### src/rtl/riscv_branch_pkg.sv
// Shared branch definitions: funct3 encodings understood by branch_comparator,
// the resolve-controller state encoding and the sequential PC step.
package riscv_branch_pkg;

  localparam logic [2:0] FUNCT3_BEQ = 3'b000;
  localparam logic [2:0] FUNCT3_BNE = 3'b001;

  localparam int unsigned PC_STEP = 4;

  typedef enum logic [1:0] {
    ST_IDLE,
    ST_WAIT_OPS,
    ST_RESOLVE,
    ST_REDIRECT
  } br_state_e;

endpackage

### src/rtl/branch_perf_counter.sv
// Saturating event counter for the branch perf CSRs; sticks at all-ones.
module branch_perf_counter #(
  parameter int unsigned WIDTH = 16
) (
  input  logic             clk_i,
  input  logic             rst_ni,
  input  logic             inc_i,
  output logic [WIDTH-1:0] count_o
);

  logic [WIDTH-1:0] count_d, count_q;

  always_comb begin
    count_d = count_q;
    if (inc_i && (count_q != '1)) count_d = count_q + WIDTH'(1);
  end

  // NOTE: flops use <= so every register samples pre-edge values, independent of block order.
  always_ff @(posedge clk_i) begin
    if (!rst_ni) count_q <= '0;
    else         count_q <= count_d;
  end

  assign count_o = count_q;

endmodule

### src/rtl/branch_resolve_ctrl.sv
// EX-stage branch resolution sequencer: waits for operands, feeds the shared
// comparator, checks the BTFN guess and redirects fetch on a mispredict.
module branch_resolve_ctrl
  import riscv_branch_pkg::*;
#(
  parameter int unsigned DATA_WIDTH  = 32,
  parameter int unsigned COUNT_WIDTH = 16
) (
  input  logic                   clk_i,
  input  logic                   rst_ni,
  input  logic                   br_valid_i,
  output logic                   br_ready_o,
  input  logic [2:0]             br_funct3_i,
  input  logic [DATA_WIDTH-1:0]  br_pc_i,
  input  logic [DATA_WIDTH-1:0]  br_imm_i,
  input  logic [DATA_WIDTH-1:0]  rs1_data_i,
  input  logic [DATA_WIDTH-1:0]  rs2_data_i,
  input  logic                   rs1_ready_i,
  input  logic                   rs2_ready_i,
  output logic [DATA_WIDTH-1:0]  cmp_rs1_o,
  output logic [DATA_WIDTH-1:0]  cmp_rs2_o,
  output logic [2:0]             cmp_funct3_o,
  input  logic                   cmp_taken_i,
  output logic                   stall_o,
  output logic                   redirect_valid_o,
  output logic [DATA_WIDTH-1:0]  redirect_pc_o,
  input  logic                   redirect_ready_i,
  output logic                   flush_o,
  output logic                   resolved_o,
  input  logic                   kill_i,
  output logic [COUNT_WIDTH-1:0] br_count_o,
  output logic [COUNT_WIDTH-1:0] mispred_count_o
);

  br_state_e             state_d, state_q;
  logic [DATA_WIDTH-1:0] pc_d, pc_q, imm_d, imm_q;
  logic [2:0]            funct3_d, funct3_q, cmp_funct3_d, cmp_funct3_q;
  logic                  pred_d, pred_q;
  logic [DATA_WIDTH-1:0] cmp_rs1_d, cmp_rs1_q, cmp_rs2_d, cmp_rs2_q;
  logic [DATA_WIDTH-1:0] redirect_pc_d, redirect_pc_q;
  logic                  flush_d, flush_q, resolved_d, resolved_q;
  logic                  br_inc, mis_inc;
  logic [DATA_WIDTH-1:0] actual_pc;
  logic                  mispredict;

  // Address arithmetic wraps modulo 2^DATA_WIDTH by construction.
  assign actual_pc  = cmp_taken_i ? (pc_q + imm_q) : (pc_q + DATA_WIDTH'(PC_STEP));
  assign mispredict = cmp_taken_i ^ pred_q;

  // NOTE: every always_comb target is defaulted first, so no path can infer a latch.
  always_comb begin
    state_d       = state_q;
    pc_d          = pc_q;
    imm_d         = imm_q;
    funct3_d      = funct3_q;
    pred_d        = pred_q;
    cmp_rs1_d     = cmp_rs1_q;
    cmp_rs2_d     = cmp_rs2_q;
    cmp_funct3_d  = cmp_funct3_q;
    redirect_pc_d = redirect_pc_q;
    flush_d       = 1'b0;
    resolved_d    = 1'b0;
    br_inc        = 1'b0;
    mis_inc       = 1'b0;

    if (kill_i) begin
      state_d = ST_IDLE;
    end else begin
      unique case (state_q)
        ST_IDLE: begin
          if (br_valid_i) begin
            pc_d     = br_pc_i;
            imm_d    = br_imm_i;
            funct3_d = br_funct3_i;
            pred_d   = br_imm_i[DATA_WIDTH-1];  // backward taken, forward not taken
            state_d  = ST_WAIT_OPS;
          end
        end
        ST_WAIT_OPS: begin
          if (rs1_ready_i && rs2_ready_i) begin
            cmp_rs1_d    = rs1_data_i;
            cmp_rs2_d    = rs2_data_i;
            cmp_funct3_d = funct3_q;
            state_d      = ST_RESOLVE;
          end
        end
        ST_RESOLVE: begin
          br_inc = 1'b1;
          if (mispredict) begin
            mis_inc       = 1'b1;
            redirect_pc_d = actual_pc;
            flush_d       = 1'b1;
            state_d       = ST_REDIRECT;
          end else begin
            resolved_d = 1'b1;
            state_d    = ST_IDLE;
          end
        end
        ST_REDIRECT: begin
          if (redirect_ready_i) begin
            resolved_d = 1'b1;
            state_d    = ST_IDLE;
          end
        end
        default: state_d = ST_IDLE;
      endcase
    end
  end

  always_ff @(posedge clk_i) begin
    if (!rst_ni) begin
      state_q       <= ST_IDLE;
      pc_q          <= '0;
      imm_q         <= '0;
      funct3_q      <= '0;
      pred_q        <= 1'b0;
      cmp_rs1_q     <= '0;
      cmp_rs2_q     <= '0;
      cmp_funct3_q  <= '0;
      redirect_pc_q <= '0;
      flush_q       <= 1'b0;
      resolved_q    <= 1'b0;
    end else begin
      state_q       <= state_d;
      pc_q          <= pc_d;
      imm_q         <= imm_d;
      funct3_q      <= funct3_d;
      pred_q        <= pred_d;
      cmp_rs1_q     <= cmp_rs1_d;
      cmp_rs2_q     <= cmp_rs2_d;
      cmp_funct3_q  <= cmp_funct3_d;
      redirect_pc_q <= redirect_pc_d;
      flush_q       <= flush_d;
      resolved_q    <= resolved_d;
    end
  end

  branch_perf_counter #(.WIDTH(COUNT_WIDTH)) u_br_count (
    .clk_i   (clk_i),
    .rst_ni  (rst_ni),
    .inc_i   (br_inc),
    .count_o (br_count_o)
  );

  branch_perf_counter #(.WIDTH(COUNT_WIDTH)) u_mispred_count (
    .clk_i   (clk_i),
    .rst_ni  (rst_ni),
    .inc_i   (mis_inc),
    .count_o (mispred_count_o)
  );

  assign br_ready_o       = (state_q == ST_IDLE);
  assign stall_o          = (state_q != ST_IDLE);
  assign redirect_valid_o = (state_q == ST_REDIRECT);
  assign redirect_pc_o    = redirect_pc_q;
  assign flush_o          = flush_q;
  assign resolved_o       = resolved_q;
  assign cmp_rs1_o        = cmp_rs1_q;
  assign cmp_rs2_o        = cmp_rs2_q;
  assign cmp_funct3_o     = cmp_funct3_q;

endmodule

### config.mk
export PLATFORM = asap7
export DESIGN_NAME = branch_resolve_ctrl
export DESIGN_NICKNAME = d
export VERILOG_FILES = /design/src/rtl/riscv_branch_pkg.sv /design/src/rtl/branch_perf_counter.sv /design/src/rtl/branch_resolve_ctrl.sv
export SDC_FILE = /design/constraint.sdc
export NUM_CORES = 1
export LEC_CHECK = 0
export ABC_AREA = 1
export BUFFER_PORTS_ARGS = -buffer_cell BUFx4_ASAP7_75t_R
export CAP_MARGIN = 40
export CORE_ASPECT_RATIO = 1.2
export CORE_MARGIN = 0.5
export CORE_UTILIZATION = 61
export CORNER = BC
export DETAILED_ROUTE_END_ITERATION = 10
export PLACE_DENSITY = 0.92
export SLEW_MARGIN = 20
export SYNTH_ARGS = -nofsm -noshare
export SYNTH_HDL_FRONTEND = slang
export SYNTH_SLANG_ARGS = --single-unit
export TNS_END_PERCENT = 50
### constraint.sdc
# times in ps, capacitances in fF
create_clock -name clk_i -period 760 [get_ports clk_i]
set_clock_uncertainty 20 [all_clocks]
set_input_delay 152 -clock clk_i [delete_from_list [all_inputs] [get_ports clk_i]]
set_output_delay 152 -clock clk_i [all_outputs]
set_load 1 [all_outputs]
=== After elaboration in Yosys (flattened, before gate mapping) ===
Cells that the tools add are included.

* $add $sub $neg: 4
* Multipliers: 0
* Div/mod/pow operators: 0
* Order comparisons: 0
* Equality and inequality tests: 8
* Shift operators: 0
* Mux-type cells: 14
* Bitwise operators: 3
* Reductions and logical operators: 10

{| class="wikitable"
|+ Operators by type and width
! kind !! count
|-
| $add A16 B1 Y16 const B || 2
|-
| $add A32 B3 Y32 const B || 1
|-
| $add A32 B32 Y32 || 1
|-
| $mux W32 || 1
|-
| $ne A16 B16 Y1 const B || 2
|-
| $reduce_and A3 Y1 || 4
|-
| $mux W2 || 4
|-
| $pmux W2 S4 || 1
|-
| $mux W1 || 7
|-
| $eq A2 B2 Y1 const B || 2
|-
| $ne A2 B2 Y1 const B || 2
|-
| $logic_and A1 B1 Y1 || 3
|-
| $eq A2 B1 Y1 const B || 1
|-
| $logic_not A2 Y1 || 1
|-
| $ne A2 B1 Y1 const B || 1
|-
| $not A1 Y1 || 2
|-
| $pmux W1 S2 || 1
|-
| $reduce_bool A2 Y1 || 1
|-
| $reduce_or A2 Y1 || 1
|-
| $xor A1 B1 Y1 || 1
|}

* Register bits: 203
* Latch bits: 0
* Memory bits (writable): 0
* ROM bits: 0
* Bits of input ports: 139
* Output and inout bits: 136
* Logic and storage cells: 52
* Memories: 0

=== Longest topological paths before layout ===
Gate-level depths: netlist of run 1.

* Depth after elaboration: 5
* Depth in mapped cells: 14
* Depth with buffers taken out: 14

=== Modules after synthesis ===
Synthesis of run 1 repeated with hierarchy kept, for this count alone.

* Cell total of the unflattened synthesis: 1586
* Area total of the unflattened synthesis: 187.499 sq um

{| class="wikitable"
|+ Modules (own cells, without submodules)
! module !! times used !! cells an instance !! area each (sq um) !! sequential area each (sq um)
|-
| branch_resolve_ctrl || 1 || 1306 || 155.306 || 49.572
|-
| branch_perf_counter || 2 || 140 || 16.096 || 4.666
|}

=== Worst setup path after synthesis of run 1 ===
Ideal clock, no wire load.

* Kind: input to register
* From: input port cmp_taken_i
* To: register redirect_pc_q[0] (netlist: redirect_pc_o[0])
* Library setup time: 15.1 ps
* Arrival: 293.7 ps
* Required time: 724.9 ps
* Setup slack: 431.3 ps
* Cell stages on the path: 7
* Buffers on the path: 1
* Path through: XOR2x2 -> INVx1 -> AND2x2 -> INVx1 -> BUFx2 -> OA21x2 -> OA21x2

* Word-level cells in the longest chain between the ends: 2
* Elaborated cells between the ends (all ways): 3
* Classes of those cells: mux (1); bitwise (1); reduce/logical (1)

{| class="wikitable"
|+ Ends and longest elaborated chain
! what !! RTL line !! RTL
|-
| from (decl) || branch_resolve_ctrl.sv:23 || <nowiki>input logic cmp_taken_i,</nowiki>
|-
| $xor A1 B1 Y1 || branch_resolve_ctrl.sv:48 || <nowiki>assign mispredict = cmp_taken_i ^ pred_q;</nowiki>
|-
| $reduce_and A3 Y1 (no line) || n/a ||
|-
| to (signal assigned) || branch_resolve_ctrl.sv:132 || <nowiki>redirect_pc_q <= redirect_pc_d;</nowiki>
|-
| to (decl) || branch_resolve_ctrl.sv:40 || <nowiki>logic [DATA_WIDTH-1:0] redirect_pc_d, redirect_pc_q;</nowiki>
|}

Several ways; a longest one is shown, not always the timed one.
A chain may end at the register's enable or synchronous reset.

=== Final worst setup path of run 1 ===
* From: input port cmp_taken_i
* To: register redirect_pc_q[3] (netlist: redirect_pc_o[3])

Same word-level chain as after synthesis.

==> flow_summary_export.csv, run 1 <==
group,metric,value,unit
power,vdd_drop_max,2540,uV
routing,ant_nets,0,
sta,fin_setup_tns,0,ps
clock_network,cts_setup_buffers,0,
synthesis,netlist_instances,1551,
sta,min_period,413,ps
clock_network,ctsHoldBuffers,0,
placement,post-dp-hpwl,2970,um
power,leakage,143,nW
die,pin_count,275,
synthesis,syn_area_per_cell,0.119,um2
clock_network,clock_path_buffers,3,
cells_and_area,nets,1897,
sta,setup_viol,0,
cells_and_area,final.fill_count,1451,
placement,pre_cts_ws,262,ps
setup_path,start_kind,"input pin",
setup_path,crit_arrival,462,ps
clock_network,ctsResizeCount,0,
synthesis,yosysSeqAreaShare,32.0,%
sta,hold_viol_final,0,
clock_network,numClockSinks,202,
power,p_per_area,4470,nW/um2
die,dieArea,338,um2
routing,drtIter0Drc,241,
power,intPower,0.000707,W
cells_and_area,diodes,0,
routing,firstDrtPassIters,4,
routing,route.detailed.drc,0,
global_route,grt.overflow.total,0,
synthesis,synth_seq_cells,202,
die,die_height,20.0,um
clock_network,cts_root_buf,"BUFx4",
sta,min_period_over_period,54.3,%
die,start_util,61.8,%
clock_network,cts_made_buffers,23,
synthesis,syn_area,184,um2
synthesis,ys_dominant_reg_cell,"DFFHQNx1",
clock_network,cts_tree,"built",
worst_hold_path,hp-class,"reg -> reg",
sta,max_freq,2420,MHz
global_route,grt_pass1_wl,6020,um
run_status,status,"finished clean",
power,p_comb_share,19.3,%
setup_path,crit_required,810,ps
clock_network,clk_latency,75,ps
synthesis,synth_cell_types,40,
placement,place_congestion,0.585,
synthesis,synth_async_sr_flop_share,0,%
flow_run,drv_cap,0,
setup_path,r2r_slack,391,ps
power,p_sw,0.000258,W
global_route,grt.total_usage,13.5,%
die,core_region_area,298,um2
die,dieWidth,16.9,um
cells_and_area,drive_gt1_share,36.5,%
clock_network,cts.htree.levels,1,
die,num_rows,70,
sta,slew_headroom,39.2,%
routing,post_drt_via_cell_ratio,7.00,
sta,worstMarginPinSlew,194,ps
sta,setup_ws,347,ps
power,p_sw_share,26.7,%
clock_network,cts.clk_slew.worst_paths,13,ps
global_route,grt_max_degree,105,
global_route,grt_pass1_vias,12600,
setup_path,critical_path_peak_fanout,40,
power,pwr-share-clk,34.2,%
synthesis,yosysWarnings,1,
cells_and_area,syn_to_final_growth,17.2,%
sta,slew_viol_final,0,
power,seqPwrFrac,46.5,%
setup_path,worst_setup_path_end_kind,"flip-flop",
routing,wl,3800,um
placement,io_buffers,274,
synthesis,syn_nets,1691,
setup_path,worst-setup-path-type,"in -> reg",
routing,num_vias,13400,
sta,rsz0062_at_grt,"no",
routing,routedWlPerCell,1.99,um
[power groups by stage]
stage	registers, W	clock network, W	logic, W
final	0.000449	0.000330	0.000186
after floorplan	0.000446	0	0.000159
after detailed placement	0.000461	0	0.000184
after CTS	0.000449	0.000332	0.000185
after global placement	0.000461	0	0.000182
after global routing	0.000450	0.000344	0.000193
[state kept, by name (all words and copies together), names as in the netlist]
signal / cells
resolved_o: 1
imm_q: 32
pc_q: 32
cmp_funct3_o: 3
u_br_count.count_o: 16
u_mispred_count.count_o: 16
redirect_pc_o: 32
flush_o: 1
funct3_q: 3
state_q: 2
cmp_rs2_o: 32
cmp_rs1_o: 32
[per-layer routing]
| metal | wire, um | up-vias | part of all wire, % | track usage [%] |
|---|---|---|---|---|
| M6 | 0 | 0 | 0 | 0 |
| M3 | 1920 | 812 | 51 | 28.0 |
| M5 | 191 | 0 | 5.0 | 4.32 |
| M2 | 1320 | 6985 | 35 | 30.3 |
| M4 | 374 | 195 | 9.8 | 2.76 |
| M7 | 0 | - | 0 | 0 |
| M1 | - | 5390 | - | - |
[path summary, 6_finish.rpt]
path                                     from                          end  cells after the start
setup reg to reg                   state_q[1]             redirect_pc_o[3]                      8
hold / removal    u_mispred_count.count_o[15]  u_mispred_count.count_o[14]                      1
setup / recovery                  cmp_taken_i             redirect_pc_o[3]                      9
hold reg to reg   u_mispred_count.count_o[15]  u_mispred_count.count_o[14]                      1
[cell type report]
type                       instances  area, um2  share of cell area, %
sequential                       202       58.9                   27.3
clock inverter                     2      0.190                 0.0878
inverter                         243       10.9                   5.05
clock buffer                      38       5.60                   2.59
timing repair buffer             283       29.6                   13.7
tap                              140       4.08                   1.89
multi-input combinational       1004        107                   49.4
[kinds of logic (layout without fill, tap and decap cells)]
family	Yosys count	count (layout)	synth area share (%)
buffers and inverters	345	566	10.2
AO/OA/AOI/OAI	452	452	27.5
AND/OR/NAND/NOR	488	488	24.7
XOR/XNOR	63	63	5.49
flip-flops	202	202	32.0
adder cells (fa/ha/maj)	1	1	0.111
[layout by cell type, fill, tap and decap left out, drive strengths merged, types with 18 or more instances in the layout]
cell type	instances
AND3	18
AOI21	124
XNOR2	27
AO21	61
BUF	321
OA21	38
OA211	138
DFFHQN	202
INV	245
XOR2	36
OAI21	83
AND2	43
NAND2	259
NOR2	128
[metrics by stage]
step	hold WS (ps)	std cells	power, W	utilization [%]	instance area, um2
after floorplan	15.1	1551	0.000605	-	184
final	14.7	1912	0.000965	72.4	216
after detailed placement	16.2	1872	0.000645	70.5	210
after global routing	15.3	1912	0.000988	72.4	216
after global placement	15.9	1868	0.000643	70.1	209
after CTS	14.9	1912	0.000966	72.4	216
[critical path, stage by stage]
cell and delay [ps]:
BUFx4 34, XOR2x2 33, INVx1 20, AND2x2 42, INVx1 54, BUFx3 44
OR2x2 27, AO21x1 15, OA211x2 25
[cells in the mapped netlist (all sizes together) (10+ instances only)]
master	n	area share (%)
XOR2	36	3.1
NAND2	259	12
XNOR2	27	2.4
INV	243	5.9
AO21	61	2.9
NOR2	128	6.3
AND3	18	0.86
BUF	102	4.3
DFFHQN	202	32
OA211	138	8.7
OA21	38	2.1
NOR3	10	1.0
OAI21	83	5.3
AND2	43	2.1
AOI21	124	7.9
Power figures use the tool's default switching activity.
==> run 2: changes to the inputs <==
Settings changed: CORE_UTILIZATION 61 to 52, PLACE_DENSITY 0.92 to 0.84.
Clock period 760 ps to 340 ps, I/O delays scaled along.
==> run 2 against run 1 <==
  * Die area up 16%
  * Global-route usage down 1.1 points
  * Sequential power up 120%
  * Clock power up 110%
  * Critical path type is now reg -> reg
  * Clock-buffer cell count down 3
  * Critical path depth up 4
  * Final cell count up 7.9%
  * Sequential cell count unchanged
  * Via count up 4.9%
  * Sequential share of layout area down 1.2 points
==> flow_summary_export.csv, run 2 (synthesis gave the netlist of run 1 again) <==
group,metric,value,unit
global_route,grt_pass1_wl,6370,um
clock_network,cts.clk_slew.worst_paths,13,ps
routing,num_vias,14000,
global_route,grt_max_degree,83,
clock_network,cts_tree,"built",
setup_path,r2r_end,"redirect_pc_o[20]",
worst_hold_path,hp-class,"in -> reg",
sta,max_freq,3550,MHz
routing,post_drt_via_cell_ratio,6.80,
setup_path,worst_setup_path_end_kind,"flip-flop",
clock_network,ctsHoldBuffers,132,
cells_and_area,diodes,0,
routing,routedWlPerCell,1.94,um
power,vdd_drop_max,3240,uV
worst_hold_path,min_path_cells,3,
sta,slew_headroom,63.0,%
cells_and_area,syn_to_final_growth,22.8,%
power,p_sw,0.000582,W
sta,fin_setup_tns,0,ps
setup_path,timing.critical_path.from,"pc_q[0]",
setup_path,crit_required,381,ps
power,p_per_area,9500,nW/um2
setup_path,r2r-start,"pc_q[0]",
sta,setup_viol,0,
setup_path,crit_arrival,323,ps
worst_hold_path,worstHoldStart,"kill_i",
clock_network,ctsResizeCount,0,
clock_network,numClockSinks,202,
sta,setup_ws,58.3,ps
sta,slew_viol_final,0,
sta,min_period_over_period,82.8,%
sta,timing.hold.ws,8.42,ps
cells_and_area,final_cell_mix,"BUFx4, NAND2x1, INVx1, DFFHQNx1, BUFx2",
clock_network,cts.htree.levels,1,
clock_network,clock_path_buffers,3,
power,pwr-share-clk,32.4,%
clock_network,cts_root_buf,"BUFx4",
power,leakage,149,nW
setup_path,critical_path_peak_fanout,5,
power,seqPwrFrac,46.7,%
sta,rsz0062_at_grt,"no",
setup_path,r2r_slack,58,ps
cells_and_area,nets,2040,
power,p_sw_share,27.1,%
sta,worstMarginPinSlew,118,ps
routing,route.detailed.drc,0,
die,die_height,21.6,um
sta,min_period,282,ps
setup_path,r2r_cells,13,
cells_and_area,drive_gt1_share,41.1,%
placement,pre_cts_ws,53.4,ps
routing,wl,4010,um
cells_and_area,layout_commonest_cell,"BUFx4",
die,start_util,52.4,%
power,intPower,0.00157,W
run_status,status,"finished clean",
die,pin_count,275,
die,num_rows,76,
placement,io_buffers,274,
placement,post-dp-hpwl,3010,um
routing,firstDrtPassIters,3,
die,dieArea,393,um2
die,dieWidth,18.2,um
sta,hold_viol_final,0,
die,core_region_area,351,um2
worst_hold_path,hold_end,"resolved_o",
global_route,grt.overflow.total,0,
power,p_comb_share,20.9,%
cells_and_area,post-route-util,64.4,%
flow_run,drv_cap,0,
setup_path,start_kind,"flip-flop",
global_route,grt.total_usage,12.4,%
clock_network,clk_latency,75,ps
routing,drtIter0Drc,257,
routing,ant_nets,0,
clock_network,cts_setup_buffers,0,
global_route,grt_pass1_vias,13400,
placement,place_congestion,0.601,
setup_path,worst-setup-path-type,"reg -> reg",
clock_network,cts_made_buffers,23,
[run 2: changes by cell type in the layout (fill, tap and decap cells not counted), sizes merged]
cell / previous run / this run
BUF: 321 / 461
[run 2: power by group through the flow]
stage / registers, W / clock network [W] / logic [W]
after global routing: 0.00101 / 0.000729 / 0.000468
final: 0.00100 / 0.000695 / 0.000449
after floorplan: 0.000996 / 0 / 0.000356
after global placement: 0.00103 / 0 / 0.000409
after detailed placement: 0.00103 / 0 / 0.000413
after CTS: 0.00100 / 0.000700 / 0.000448
[run 2: critical path, cell delays in order, from the launching register on]
cell	delay [ps]
DFFHQNx1	46
INVx1	10
NAND2x1	15
INVx1	11
FAx1	16
INVx1	12
NAND2x1	18
AOI21x1	15
AOI21x1	27
OAI21x1	25
AOI21x1	18
OR2x2	18
NAND2x1	7
AOI21x1	9
[run 2: stage by stage]
step / cells / cell area, um2 / total power (W)
after CTS: 2064 / 226 / 0.00215
after global routing: 2064 / 226 / 0.00220
after global placement: 1895 / 211 / 0.00144
after floorplan: 1551 / 184 / 0.00135
final: 2064 / 226 / 0.00215
after detailed placement: 1895 / 211 / 0.00144
[run 2: layer usage]
metal | vias up | GRT usage, % | routed length (um)
M5 | 0 | 2.98 | 143
M1 | 5673 | - | -
M3 | 796 | 27.7 | 2090
M6 | 0 | 0 | 0
M4 | 196 | 2.23 | 378
M7 | - | 0 | 0
M2 | 7371 | 27.0 | 1390
[run 2: area by class of cell]
| class | instances | area, um2 |
|---|---|---|
| Fill cell | 1720 | 125 |
| Clock buffer | 35 | 5.09 |
| Multi-Input combinational cell | 1004 | 107 |
| Clock inverter | 2 | 0.190 |
| Sequential cell | 202 | 58.9 |
| Tap cell | 152 | 4.43 |
| Inverter | 243 | 10.9 |
| Timing Repair Buffer | 426 | 40.1 |
[run 2: worst max-delay path by stage]
| stage | slack [ps] | end | depth (start not counted) |
|---|---|---|---|
| 6_report | 58 | redirect_pc_o[20] | 13 |
| 5_1_grt | 48 | redirect_pc_o[20] | 13 |
| 4_1_cts | 61 | stall_o | 3 |
| 3_5_place_dp | 53 | redirect_pc_o[22] | 8 |
| 3_3_place_gp | 54 | redirect_pc_o[17] | 8 |
| 2_1_floorplan | 84 | redirect_pc_o[20] | 13 |
==> run 3: changes to the inputs <==
Settings changed: ABC_AREA 1 to 0, CORE_UTILIZATION 52 to 51, PLACE_DENSITY 0.84 to 0.83.
Clock period 340 ps to 233 ps, I/O delays scaled along.
==> run 3 against run 2 <==
  * The run now ends with negative setup slack unresolved
  * Global-route usage is 2.7 points higher
  * Total power is 51% higher
  * Non-clock buffer count rose by 419
  * Core utilization up 12 points
  * Critical path type unchanged
  * First-iteration DRC count down 0.78%
  * Maximum frequency fell by 5.3%
  * Synthesized cell count fell by 16%
  * Register-to-register slack got worse by 120 ps
  * Final cell count increased by 8.0%
  * Die area shrank 8.4%
  * Design area is 7.2% higher
  * Sequential power is 40% higher
==> flow_summary_export.csv, run 3 <==
group,metric,value,unit
synthesis,yosysSeqAreaShare,35.8,%
synthesis,yosys-top-cells-count,"DFFHQNx1, NAND2x1, INVx1, OA211x2, BUFx2",
cells_and_area,diodes,0,
power,leakage,187,nW
cells_and_area,drive_gt1_share,62.7,%
die,dieWidth,17.4,um
run_status,status,"finished, violations left",
global_route,grt_busiest_layer,"M3",
setup_path,crit_path_cell_trace,"NOR2x1, FAx1, MAJx2, AO21x2, AO21x1, OA21x2, OA211x2, OA21x2, OA31x2, XNOR2x2, OA222x2",
placement,post-dp-hpwl,3010,um
sta,min_period_over_period,128,%
clock_network,clock_path_buffers,3,
setup_path,crit_top_cell,"OA21x2",
sta,slew_viol_final,0,
setup_path,critical_path_peak_fanout,3,
routing,ant_nets,0,
global_route,grt_pass1_wl,7130,um
synthesis,synth.most_common_cell,"DFFHQNx1",
sta,hold_viol_final,0,
setup_path,start_kind,"flip-flop",
setup_path,worst_setup_path_end_kind,"flip-flop",
placement,placed_cell_area,212,um2
sta,worstMarginPinSlew,159,ps
clock_network,cts_made_buffers,23,
global_route,grt.total_usage,15.1,%
synthesis,yosysWarnings,1,
global_route,use_m3,35.0,%
sta,slew_headroom,50.4,%
global_route,gr-usage-m4,3.33,%
die,pin_count,275,
routing,drtIter0Drc,255,
placement,io_buffers,274,
die,dieArea,360,um2
routing,post_drt_via_cell_ratio,6.83,
cells_and_area,post-route-util,76.5,%
synthesis,synth_seq_cells,202,
cells_and_area,nets,2212,
routing,num_vias,15200,
flow_run,drv_cap,0,
die,die_height,20.7,um
cells_and_area,final_cell_mix,"BUFx2, BUFx4, BUFx3, DFFHQNx1, NAND2x1",
sta,rsz0062_at_grt,"yes",
routing,wl,4680,um
worst_hold_path,min_path_cells,4,
setup_path,cpMaxStageDelayCell,"DFFHQNx2",
die,core_region_area,317,um2
synthesis,ys_dominant_reg_cell,"DFFHQNx1",
clock_network,cts.clk_slew.worst_paths,13,ps
global_route,grt_max_degree,102,
die,num_rows,72,
global_route,grt_pass1_vias,14400,
routing,firstDrtPassIters,4,
synthesis,synthTopCellsByArea,"DFFHQNx1, OA211x2, NAND2x1",
global_route,grt_util_m2,30.8,%
sta,max_freq,3360,MHz
synthesis,yosysTopAreaCell,"DFFHQNx1",
setup_path,crit_arrival,340,ps
cells_and_area,layout_commonest_cell,"BUFx2",
cells_and_area,stdcell_area,242,um2
clock_network,cts_tree,"built",
setup_path,slowest_delay,45,ps
synthesis,synth_async_sr_flop_share,0,%
synthesis,netlist_instances,1307,
cells_and_area,final.fill_count,1309,
clock_network,cts.htree.levels,1,
routing,route.detailed.drc,0,
power,finalPower,0.00324,W
synthesis,syn_area_per_cell,0.126,um2
power,p_per_area,13400,nW/um2
sta,min_period,297,ps
run_status,violations,"negative setup slack",
routing,routedWlPerCell,2.10,um
synthesis,syn_nets,1447,
global_route,grt.overflow.total,0,
placement,placed_cells,1871,
synthesis,yosysTopAreaCellShare,35.8,%
clock_network,cts_root_buf,"BUFx4",
cells_and_area,syn_to_final_growth,47.3,%
placement,place_congestion,0.565,
cells_and_area,finalNonFillerCells,2229,
synthesis,synth_cell_types,37,
clock_network,numClockSinks,202,
setup_path,r2r_cells,11,
worst_hold_path,hp-class,"in -> reg",
clock_network,clk_latency,72,ps
sta,setup_viol,52,
die,start_util,51.9,%
placement,pre_cts_ws,-66.9,ps
synthesis,syn_area,165,um2
setup_path,crit_required,276,ps
power,vdd_drop_max,8100,uV
setup_path,worst-setup-path-type,"reg -> reg",
sta,setup_ws,-64.3,ps
run 3: changes by cell type after synthesis, moves of 22 or more:
cell,delta
AOI21x1,-115
BUFx2,+22
INVx1,-64
MAJx2,+34
NAND2x1,-83
NOR2x1,-103
OAI21x1,-54
OR2x2,+33
OR3x1,+37
run 3: logic make-up (layout without fill, tap and decap cells):
kind of cell,after synthesis,in the layout,synth area share [%]
buffers and inverters,271,1048,9.19
AND/OR/NAND/NOR,390,391,21.3
XOR/XNOR,90,90,8.77
flip-flops,202,202,35.8
adder cells (fa/ha/maj),35,35,2.83
AO/OA/AOI/OAI,319,319,22.2
run 3: cell type report:
type	count	area (um2)	area share (%)
Clock buffer	37	5.45	2.25
Clock inverter	1	0.0729	0.0301
Inverter	165	7.26	2.99
Multi-Input combinational cell	835	91.1	37.6
Sequential cell	202	58.9	24.3
Tap cell	144	4.20	1.73
Timing Repair Buffer	845	75.4	31.1
run 3: where the power goes:
part           switching, W  leakage [nW]  internal [W]
clock              0.000481          4.60      0.000576
sequential        0.0000366          33.3       0.00136
combinational      0.000301           149      0.000483
total              0.000819           187       0.00242
run 3: per-layer routing:
layer,share of wire [%],wire (um)
M2,31,1460
M3,55,2560
M4,11,506
M5,3.3,153
M6,0,0
M7,0,0
run 3: metrics by stage:
step,hold WS (ps),TNS (ps)
detailed placement,18.7,-1782
floorplan,17.2,-1816
finish,3.43,-1579
global placement,18.2,-1681
CTS,0.0477,-1471
global route,-0.116,-1805
run 3: what timing repair did:
action	in CTS	in global routing
endpoints found under the setup margin	54	118
setup buffers	14	20
gates cloned	0	1
hold buffers	273	13
pin swaps	33	40
endpoints found under the hold margin	134	13
gates resized for setup	9	24
run 3: path summary, 6_finish.rpt:
| kind | startpoint | end | slack (ps) |
|---|---|---|---|
| hold reg to reg | u_mispred_count.count_o[15] | u_mispred_count.count_o[15] | 20 |
| setup reg to reg | imm_q[0] | redirect_pc_o[24] | -64 |
| hold / removal | rs1_data_i[13] | cmp_rs1_o[13] | 3 |
| setup / recovery | imm_q[0] | redirect_pc_o[24] | -64 |
run 3: worst max-delay path, delay by kind of cell (launching register included):
family | cells | cell delay (ps)
AOI/OAI and AO/OA | 7 | 145
xor gates and xnor gates | 1 | 20
adders and majority gates | 2 | 43
DFF | 1 | 45
and+or+nand+nor | 1 | 13
